<file path="src/rtl/risc_pkg.sv">
// Shared types for the RISC memory arbiter: FSM state (which doubles as the
// bus owner), last-served flag encoding and the tie-break helper.
package risc_pkg;

   typedef enum logic [1:0] {
      IDLE = 2'd0,
      CPU  = 2'd1,
      LDR  = 2'd2
   } arb_state_t;

   localparam logic LAST_CPU = 1'b0;
   localparam logic LAST_LDR = 1'b1;

   // On a tie the requester that was not served last wins.
   function automatic arb_state_t arbitrate(input logic cpu_req,
                                            input logic ld_req,
                                            input logic last_served);
      if (cpu_req && ld_req) return (last_served == LAST_CPU) ? LDR : CPU;
      if (cpu_req)           return CPU;
      if (ld_req)            return LDR;
      return IDLE;
   endfunction

endpackage

</file>
<file path="src/rtl/risc_mem_arbiter_counter.sv">
// Generic up-counter with synchronous clear, parallel load and count enable.
module Counter #(
   parameter int WIDTH = 4
) (
   input  logic             clk,
   input  logic             rst,
   input  logic             clear,
   input  logic             load,
   input  logic             enab,
   input  logic [WIDTH-1:0] din,
   output logic [WIDTH-1:0] count
);

   always_ff @(posedge clk or negedge rst) begin
      if (!rst)       count <= '0;
      else if (clear) count <= '0;
      else if (load)  count <= din;
      else if (enab)  count <= count + WIDTH'(1);
   end

endmodule

</file>
<file path="src/rtl/risc_mem_arbiter.sv">
// Two-master (CPU single beats, loader bursts) arbiter for one shared memory port.
// Define RISC_ARB_RR_EN for round-robin tie-breaking; default is fixed CPU priority.
module risc_mem_arbiter
   import risc_pkg::*;
#(
   parameter int AWIDTH    = 5,
   parameter int DWIDTH    = 8,
   parameter int MAX_BURST = 8
) (
   input  logic              clk,
   input  logic              rst,
   input  logic              cpu_req,
   input  logic              cpu_wr,
   input  logic [AWIDTH-1:0] cpu_addr,
   input  logic [DWIDTH-1:0] cpu_wdata,
   output logic              cpu_gnt,
   output logic              cpu_stall,
   output logic [DWIDTH-1:0] cpu_rdata,
   input  logic              ld_req,
   input  logic              ld_wr,
   input  logic              ld_last,
   input  logic [AWIDTH-1:0] ld_addr,
   input  logic [DWIDTH-1:0] ld_wdata,
   output logic              ld_gnt,
   output logic [DWIDTH-1:0] ld_rdata,
   output logic              mem_rd,
   output logic              mem_wr,
   output logic [AWIDTH-1:0] mem_addr,
   output logic [DWIDTH-1:0] mem_wdata,
   input  logic [DWIDTH-1:0] mem_rdata
);

   localparam int CW = $clog2(MAX_BURST) + 1;
   localparam logic [CW-1:0] LAST_CNT = CW'(MAX_BURST - 1);

   arb_state_t    state;
   arb_state_t    next_state;
   arb_state_t    arb_win;
   logic [CW-1:0] beat_cnt;
   logic          ld_beat;
   logic          last_beat;
   logic          ldr_entry;

   // beat_cnt holds beats already done, so LAST_CNT marks the MAX_BURST-th beat.
   assign ld_beat   = (state == LDR) && ld_req;
   assign last_beat = ld_last || (beat_cnt == LAST_CNT);
   assign ldr_entry = (next_state == LDR) && (state != LDR);

   Counter #(.WIDTH(CW)) u_beat_counter (
      .clk   (clk),
      .rst   (rst),
      .clear (ldr_entry),
      .load  (1'b0),
      .enab  (ld_beat),
      .din   (CW'(0)),
      .count (beat_cnt)
   );

`ifdef RISC_ARB_RR_EN
   logic last_served;

   always_ff @(posedge clk or negedge rst) begin
      if (!rst)                   last_served <= LAST_CPU;
      else if (next_state == CPU) last_served <= LAST_CPU;
      else if (next_state == LDR) last_served <= LAST_LDR;
   end

   assign arb_win = arbitrate(cpu_req, ld_req, last_served);
`else
   // Pretending the loader was always served last makes the CPU win every tie.
   assign arb_win = arbitrate(cpu_req, ld_req, LAST_LDR);
`endif

   always_ff @(posedge clk or negedge rst) begin
      if (!rst) state <= IDLE;
      else      state <= next_state;
   end

   // A released loader never regrabs the bus directly; it re-arbitrates from IDLE.
   always_comb begin
      next_state = state;
      case (state)
         IDLE, CPU: next_state = arb_win;
         LDR:       if (!ld_req || last_beat) next_state = cpu_req ? CPU : IDLE;
         default:   next_state = IDLE;
      endcase
   end

   always_comb begin
      cpu_gnt   = 1'b0;
      ld_gnt    = 1'b0;
      mem_rd    = 1'b0;
      mem_wr    = 1'b0;
      mem_addr  = '0;
      mem_wdata = '0;
      cpu_rdata = '0;
      ld_rdata  = '0;
      case (state)
         CPU: begin
            cpu_gnt   = 1'b1;
            mem_rd    = cpu_req & ~cpu_wr;
            mem_wr    = cpu_req & cpu_wr;
            mem_addr  = cpu_addr;
            mem_wdata = cpu_wdata;
            cpu_rdata = mem_rdata;
         end
         LDR: begin
            ld_gnt    = 1'b1;
            mem_rd    = ld_req & ~ld_wr;
            mem_wr    = ld_req & ld_wr;
            mem_addr  = ld_addr;
            mem_wdata = ld_wdata;
            ld_rdata  = mem_rdata;
         end
         default: ;
      endcase
   end

   assign cpu_stall = cpu_req & ~cpu_gnt;

endmodule

</file>
<file path="config.mk">
export PLATFORM = ihp-sg13g2
export DESIGN_NAME = risc_mem_arbiter
export DESIGN_NICKNAME = d
export VERILOG_FILES = /design/src/rtl/risc_pkg.sv /design/src/rtl/risc_mem_arbiter_counter.sv /design/src/rtl/risc_mem_arbiter.sv
export SDC_FILE = /design/constraint.sdc
export NUM_CORES = 1
export LEC_CHECK = 0
export ABC_AREA = 1
export BUFFER_PORTS_ARGS = -buffer_cell sg13g2_buf_1
export CORE_AREA = 25 25 88 91
export CTS_BUF_LIST = sg13g2_buf_4
export CTS_CLUSTER_DIAMETER = 60
export DETAILED_ROUTE_END_ITERATION = 8
export DIE_AREA = 0 0 113 116
export GPL_ROUTABILITY_DRIVEN = 0
export PLACE_DENSITY = 0.65
export SLEW_MARGIN = 20
export SYNTH_ARGS = -nofsm -noshare
export SYNTH_HDL_FRONTEND = slang
export SYNTH_SLANG_ARGS = --single-unit
</file>
<file path="constraint.sdc">
create_clock -name clk -period 1.5 [get_ports clk]
set_input_delay 0.3 -clock clk [delete_from_list [all_inputs] [get_ports clk]]
set_output_delay 0.3 -clock clk [all_outputs]
set_load 0.1 [all_outputs]
</file>
==> flow_summary.ini, run 1 <==
[power_and_ir_drop]
seq_power_share = 0.334
ir_worst_vdd_uv = 4010
p_comb_frac = 0.522
internal_power_w = 0.000466
sw_frac_of_total = 0.435
p_clk_frac = 0.143
leakagePower_nw = 135
switchingPower_w = 0.000359
p_per_area_mw_per_mm2 = 387

[floorplanning]
die_w_um = 113
num_rows = 17
die-area_mm2 = 0.0131
core-area_mm2 = 0.00401
tap_cells = 0
die_y_um = 116
initial_utilization = 0.285
ios = 75

[final_layout]
n_antenna_cell = 0
final_common_cell = buf_1
final_area_mm2 = 0.00213
final_util = 0.532
num-nets-final = 237
synthToLayoutAreaGrowth_pct = 86.5
layout_common_cells = buf_1, inv_1, nand2_1
drive_above_1_share = 0.277

[yosys]
synthDistinctLibCells = 15
synth-simple-area-share = 0.378
synthMuxAreaShare = 0
yosys.area_share.xor_xnor = 0
syn_area_mm2 = 0.00114
ys_seq_area_frac = 0.257
synth_compound_area_frac = 0.162
synth_cells = 114
synth_comb_area_leader = simple AND/OR/NAND/NOR gates
yosysWarnings = 1
synth_fp_nets = 155
syn_avg_cell_area_um2 = 10.0
synth-seq-cells = 6

[clock_tree]
clkSinkCount = 6
cts_buffer_depth = 2
insertion_delay_ps = 160
ctsResizeCount = 0
cts_tree = built
htreeDepth = 1
cts_root_buffer = buf_4
postCtsSetupRepairBufs = 0
cts.reportedPaths.clkPinSlew_ps = 30
numCtsBuffers = 3
ctsHoldBuffers = 0

[timing]
worst_slew_pin_slew_ps = 432
min_period_ps = 1360
rsz0062_at_grt = false
clock_skew_ps = 2.78
slew_viol_final = 0
fin_ws_ps = 141
drv_fanout = 0
fmax_mhz = 736
finalSetupTns_ps = 0
slew_headroom = 0.828
fin_crit_sh = 0.906
setup_viol = 0
hold_viol_final = 0

[critical_path]
cpPeakStageDelay_ps = 210
crit_chain = inv_4, nor2_2, inv_2, buf_1, o21ai_1, buf_8
critPathMaxFanout = 7
crit_required_ps = 1200
crit_start = state[1]
crit_arrival_ps = 1060
critPathCaptureType = output port
crit_type = reg2out
critPathLaunchType = flop
worst_r2r_path_depth = 5
slowest_stage = dfrbpq_2
reg2reg_from = state[1]

[routing]
drc = 0
via_count = 890
routed_wl_um = 4500
wl_per_cell_um = 23.1
viasPerCell = 4.56
first_iter_violations = 47
ant_nets = 0
first_pass_iters = 4

[worst_hold_path]
hold_path.class = reg2reg
hold_depth = 2
hold_start = u_beat_counter.count[1]

[global_routing]
track_usage = 0.0464
grt_first_pass_wirelength_um = 6470
antenna_found_initial = 0
grt_pass1_vias = 926
grt_max_degree = 9
grt_overflow_total = 0

[place]
dpl.hpwl_um = 4150
dp_slack_ps = 301
port_buffers = 74
dpl_cell_area_mm2 = 0.00208

[run_status]
outcome = completed

[run]
maxCapViolations = 0
-- worst paths after layout --
kind	end	slack, ps
setup reg to reg	u_beat_counter.count[3]	700
hold / removal	u_beat_counter.count[1]	300
max in group asynchronous	u_beat_counter.count[3]	1040
hold reg to reg	u_beat_counter.count[1]	300
setup / recovery	mem_addr[3]	140
min in group asynchronous	u_beat_counter.count[0]	440
-- per-stage QoR --
| stage | cells | hold slack [ps] | total power (W) |
|---|---|---|---|
| finish | 195 | 298 | 0.000825 |
| global route | 195 | 314 | 0.000860 |
| CTS | 195 | 295 | 0.000828 |
| detailed placement | 191 | 285 | 0.000710 |
| global placement | 191 | 274 | 0.000707 |
| floorplan | 114 | 262 | 0.000562 |
-- power groups by stage --
stage | logic, W | clock network (W) | registers, W
2_1_floorplan | 0.000288 | 0 | 0.000274
3_3_place_gp | 0.000430 | 0 | 0.000277
3_5_place_dp | 0.000433 | 0 | 0.000277
4_1_cts | 0.000434 | 0.000119 | 0.000275
5_1_grt | 0.000453 | 0.000128 | 0.000278
6_report | 0.000431 | 0.000118 | 0.000276
-- sequential cells by signal, summed over array words and instances, names as in the netlist --
name	flops
state	2
u_beat_counter.count	4
-- layout make-up --
type / instances / area (um2)
clock inverter: 1 / 5.44
sequential: 6 / 296
multi-input combinational: 74 / 639
clock buffer: 3 / 43.5
timing repair buffer: 80 / 956
fill: 250 / 1880
inverter: 31 / 192
-- Yosys cell counts --
library cell   n  area [um2]
nand3_1        6        54.4
a21o_1         1        12.7
inv_4          4        43.5
o21ai_1       16         145
nand2_1       21         152
a21oi_1        3        27.2
buf_2          2        18.1
nor3_2         1        16.3
nand2_2        3        32.7
nor2_2         2        21.8
nor2_1        20         145
inv_1         27         147
buf_8          1        23.6
dfrbpq_1       6         294
nor2b_1        1        9.07
-- logic make-up (layout without fill, tap and decap cells) --
logic type	Yosys count	after routing
buffers and inverters	34	115
AOI/OAI and AO/OA	20	20
and+or+nand+nor	54	54
DFF	6	6
-- metal layers --
metal   vias to the layer above  track usage  routed length, um
Metal5                        -            0                  0
Metal4                        0            0                  2
Metal3                        2       0.0801               2210
Metal2                      380        0.108               2280
Metal1                      508            -                  -
-- critical path, delay by kind of cell, from the launching register on --
kind | cells | cell delay (ps)
compound gates | 1 | 160
buf+inv | 4 | 440
flops | 1 | 210
simple gates | 1 | 90
No activity file was read; power rests on OpenSTA's default activity.
==> inputs of run 2 (changes only) <==
--- a/config.mk
+++ b/config.mk
@@ -6,14 +6,13 @@
 export NUM_CORES = 1
 export LEC_CHECK = 0
 export ABC_AREA = 1
-export BUFFER_PORTS_ARGS = -buffer_cell sg13g2_buf_1
 export CORE_AREA = 25 25 88 91
 export CTS_BUF_LIST = sg13g2_buf_4
 export CTS_CLUSTER_DIAMETER = 60
 export DETAILED_ROUTE_END_ITERATION = 8
 export DIE_AREA = 0 0 113 116
+export DONT_BUFFER_PORTS = 1
 export GPL_ROUTABILITY_DRIVEN = 0
-export PLACE_DENSITY = 0.65
 export SLEW_MARGIN = 20
 export SYNTH_ARGS = -nofsm -noshare
 export SYNTH_HDL_FRONTEND = slang
==> flow_summary.ini, run 2 (synthesis gave the netlist of run 1 again) <==
[run]
maxCapViolations = 0

[critical_path]
crit_required_ps = 1200
critPathLaunchType = flop
cp_top_family = buffers and inverters
critPathMaxFanout = 8
crit_type = reg2out
critPathBufInv = 3
worst_r2r_path_depth = 7
cpPeakStageDelay_ps = 190
crit_chain = inv_1, nor2_2, buf_1, nand2_1, o21ai_1, buf_8
reg2reg_from = state[1]
reg2reg_setup_slack_ps = 680
reg2reg_to = u_beat_counter.count[2]
crit_start = state[0]
slowest_stage = dfrbpq_1
crit_arrival_ps = 1050
critPathCaptureType = output port

[final_layout]
final_area_mm2 = 0.00190
largest-register = u_beat_counter.count
final_common_cell = inv_1
reg_top3 = u_beat_counter.count x4, state x2
final_util = 0.473
synthToLayoutAreaGrowth_pct = 66.0
drive_above_1_share = 0.348
fillCellCount = 253
n_antenna_cell = 0
layout_common_cells = inv_1, buf_8, nand2_1
num-nets-final = 197
largest_reg_flops = 4

[power_and_ir_drop]
p_per_area_mw_per_mm2 = 426
leakagePower_nw = 150
ir_worst_vdd_uv = 2110
total_power_w = 0.000808

[timing]
setup_viol = 0
fmax_mhz = 742
fin_crit_sh = 0.898
hold_viol_final = 0
min_period_ps = 1350
clock_skew_ps = 2.61
slew_viol_final = 0
slew_headroom = 0.829
finalSetupTns_ps = 0
fin_ws_ps = 153
worst_slew_pin_slew_ps = 428
rsz0062_at_grt = false
drv_fanout = 0

[clock_tree]
htreeDepth = 1
ctsResizeCount = 0
clkSinkCount = 6
cts_buffer_depth = 2
cts.reportedPaths.clkPinSlew_ps = 30
cts_root_buffer = buf_4
numCtsBuffers = 3
ctsHoldBuffers = 0
insertion_delay_ps = 160
postCtsSetupRepairBufs = 0
cts_tree = built

[floorplanning]
die-area_mm2 = 0.0131
initial_utilization = 0.285
die_y_um = 116
tap_cells = 0
ios = 75
die_w_um = 113
core-area_mm2 = 0.00401
num_rows = 17

[routing]
first_pass_iters = 4
viasPerCell = 5.14
via_count = 796
wl_per_cell_um = 29.1
drc = 0
routed_wl_um = 4510
ant_nets = 0
first_iter_violations = 36

[global_routing]
grt_overflow_total = 0
grt_max_degree = 9
grt_pass1_vias = 767
antenna_found_initial = 0
grt_first_pass_wirelength_um = 6180
track_usage = 0.0459

[worst_hold_path]
hold_path.class = in2reg
holdPathEnd = state[0]
hold_start = cpu_req
hold_depth = 2

[place]
dp_slack_ps = 321
port_buffers = 0
dpl.hpwl_um = 4130
dpl_cell_area_mm2 = 0.00185

[run_status]
outcome = completed
[run 2: changes by cell type in the layout (fill, tap and decap cells not counted), sizes merged]
| cell | previous run | this run |
|---|---|---|
| buf | 83 | 43 |
[run 2: worst max path at each step]
stage                     cells past startpoint            to  slack [ps]
after global routing                          6   mem_addr[3]          30
after global placement                        6  mem_wdata[6]         380
final                                         6  mem_wdata[5]         150
after CTS                                     6  mem_wdata[3]         140
after detailed placement                      6  mem_wdata[3]         320
after floorplan                               4        mem_rd        -360
[run 2: where the power goes]
part	internal, W	switching [W]
clock network	0.0000749	0.0000425
logic	0.000122	0.000293
registers	0.000261	0.0000149
total	0.000458	0.000350
[run 2: stage by stage]
stage / std cells / hold WS, ps
after CTS: 155 / 222
after global routing: 155 / 223
after detailed placement: 151 / 281
final: 155 / 221
after global placement: 151 / 272
after floorplan: 114 / 262
[run 2: layer usage]
layer   routed length (um)  up-vias  part of all wire  track usage
Metal1                   -      429                 -            -
Metal2                2500      357              0.55        0.117
Metal3                1990       10              0.44       0.0714
Metal4                  16        0            0.0035            0
Metal5                   0        -                 0            0
[run 2: area by class of cell]
type | instances | area (um2) | area share
clock inverter | 1 | 5.44 | 0.00287
multi-input combinational | 74 | 639 | 0.337
sequential | 6 | 296 | 0.156
timing repair buffer | 40 | 722 | 0.380
inverter | 31 | 192 | 0.101
clock buffer | 3 | 43.5 | 0.0229
[run 2: worst register-to-register path: stages (launching register included)]
cell      delay, ps
dfrbpq_2        210
inv_4            30
nor2_2           90
nand2_2         130
inv_4            50
nand2_2          60
o21ai_1          90
nor2b_1          50
==> inputs of run 3 (changes only) <==
--- a/config.mk
+++ b/config.mk
@@ -6,6 +6,7 @@
 export NUM_CORES = 1
 export LEC_CHECK = 0
 export ABC_AREA = 1
+export CAP_MARGIN = 20
 export CORE_AREA = 25 25 88 91
 export CTS_BUF_LIST = sg13g2_buf_4
 export CTS_CLUSTER_DIAMETER = 60
==> constraint.sdc (replaced) <==
create_clock -name clk -period 1.1 [get_ports clk]
set_input_delay 0.22 -clock clk [delete_from_list [all_inputs] [get_ports clk]]
set_output_delay 0.22 -clock clk [all_outputs]
set_load 0.1 [all_outputs]
==> flow_summary.ini, run 3 (synthesis gave the netlist of run 1 again) <==
[run_status]
outcome = finished, violations left
violations = negative setup slack

[timing]
setup_viol = 21
slew_viol_final = 0
hold_viol_final = 0
worst_slew_pin_slew_ps = 248
fin_ws_ps = -77.4
min_period_ps = 1180
slew_headroom = 0.901
drv_fanout = 0
whs_ps = 158
rsz0062_at_grt = true
fmax_mhz = 849
clock_skew_ps = 0.370
fin_crit_sh = 1.07

[critical_path]
cpPeakStageDelay_ps = 210
critPathLaunchType = flop
crit_type = reg2out
reg2reg_setup_slack_ps = 170
cpMostUsedCell = inv_4
critPathCaptureType = output port
crit_required_ps = 880
crit_chain = inv_4, nor2_2, inv_4, buf_4, o21ai_1, buf_8
critPathMaxFanout = 5
slowest_stage = dfrbpq_2
crit_arrival_ps = 960

[place]
port_buffers = 0
dpl_cell_area_mm2 = 0.00201
dpl.hpwl_um = 4260

[clock_tree]
cts_tree = built
insertion_delay_ps = 160
clkSinkCount = 6
ctsHoldBuffers = 0
cts_root_buffer = buf_4
htreeDepth = 1
cts_buffer_depth = 2
cts.reportedPaths.clkPinSlew_ps = 30
numCtsBuffers = 3

[worst_hold_path]
hold_path.class = in2async

[final_layout]
largest_reg_flops = 4
num-nets-final = 208
largest-register = u_beat_counter.count
final_common_cell = buf_8
n_antenna_cell = 0
final_area_mm2 = 0.00226
reg_top3 = u_beat_counter.count x4, state x2
synthToLayoutAreaGrowth_pct = 97.5
drive_above_1_share = 0.464
fillCellCount = 226
layout_common_cells = buf_8, inv_1, nand2_1

[routing]
wl_metal2_um = 2490
first_iter_violations = 65
drc = 0
first_pass_iters = 4
wl_per_cell_um = 28.5
viasPerCell = 5.13
routed_wl_um = 4740
wl_metal4_um = 97
via_count = 852
wl_metal3_um = 2150
ant_nets = 0

[floorplanning]
num_rows = 17
die_y_um = 116
core-area_mm2 = 0.00401
die_w_um = 113
die-area_mm2 = 0.0131
tap_cells = 0
ios = 75
initial_utilization = 0.285

[global_routing]
grt_max_degree = 9
grt_overflow_total = 0
antenna_found_initial = 0
track_usage = 0.0494
grt_pass1_vias = 813
grt_first_pass_wirelength_um = 6720

[run]
maxCapViolations = 0

[power_and_ir_drop]
leakagePower_nw = 139
p_per_area_mw_per_mm2 = 522
ir_worst_vdd_uv = 2560
[run 3: timing repair]
action / in CTS / in global routing
cloned: 0 / 0
endpoints found under the hold margin: 0 / 0
pin swaps: 10 / 10
setup buffers: 7 / 4
setup endpoints to repair: 32 / 32
gates resized for setup: 6 / 10
[run 3: worst max-delay path, delay by kind of cell (launching register included)]
kind | cells | cell delay [ps]
AND/OR/NAND/NOR | 1 | 110
AO/OA/AOI/OAI | 1 | 150
flip-flops | 1 | 210
buffers and inverters | 4 | 330
[run 3: path summary, 6_finish.rpt]
check / to / depth (start not counted) / from
worst max-delay path: mem_addr[1] / 6 / state[1]
worst min-delay path: u_beat_counter.count[2] / 0 / rst
worst max register to register: u_beat_counter.count[3] / 7 / state[1]
worst min register to register: u_beat_counter.count[1] / 2 / u_beat_counter.count[1]
max in group asynchronous: state[1] / 0 / rst
min in group clk: state[0] / 2 / cpu_req
[run 3: per-layer routing]
layer,global-route usage,vias to the layer above,part of all wire
Metal5,0,-,0
Metal3,0.0775,26,0.45
Metal4,0,0,0.020
Metal2,0.124,377,0.53
Metal1,-,449,-
[run 3: layout make-up]
type | count | area [um2] | share of cell area
Sequential cell | 6 | 298 | 0.132
Timing Repair Buffer | 51 | 1030 | 0.457
Clock buffer | 3 | 43.5 | 0.0193
Multi-Input combinational cell | 74 | 680 | 0.301
Clock inverter | 1 | 5.44 | 0.00241
Inverter | 31 | 198 | 0.0876
[run 3: report_power, final]
part | switching, W | internal, W
registers | 0.0000199 | 0.000357
logic | 0.000419 | 0.000229
clock network | 0.0000517 | 0.000102
total | 0.000491 | 0.000687
[run 3: stage by stage]
step	TNS, ps	instances	worst slack (ps)	utilization	total power (W)
2_1_floorplan	-12050	114	-684	-	0.000774
3_3_place_gp	0	151	64.0	0.502	0.000975
3_5_place_dp	0	151	33.5	0.502	0.000987
4_1_cts	-1170	162	-64.4	0.536	0.00116
5_1_grt	-3140	166	-146	0.563	0.00123
6_report	-1030	166	-77.4	0.563	0.00118
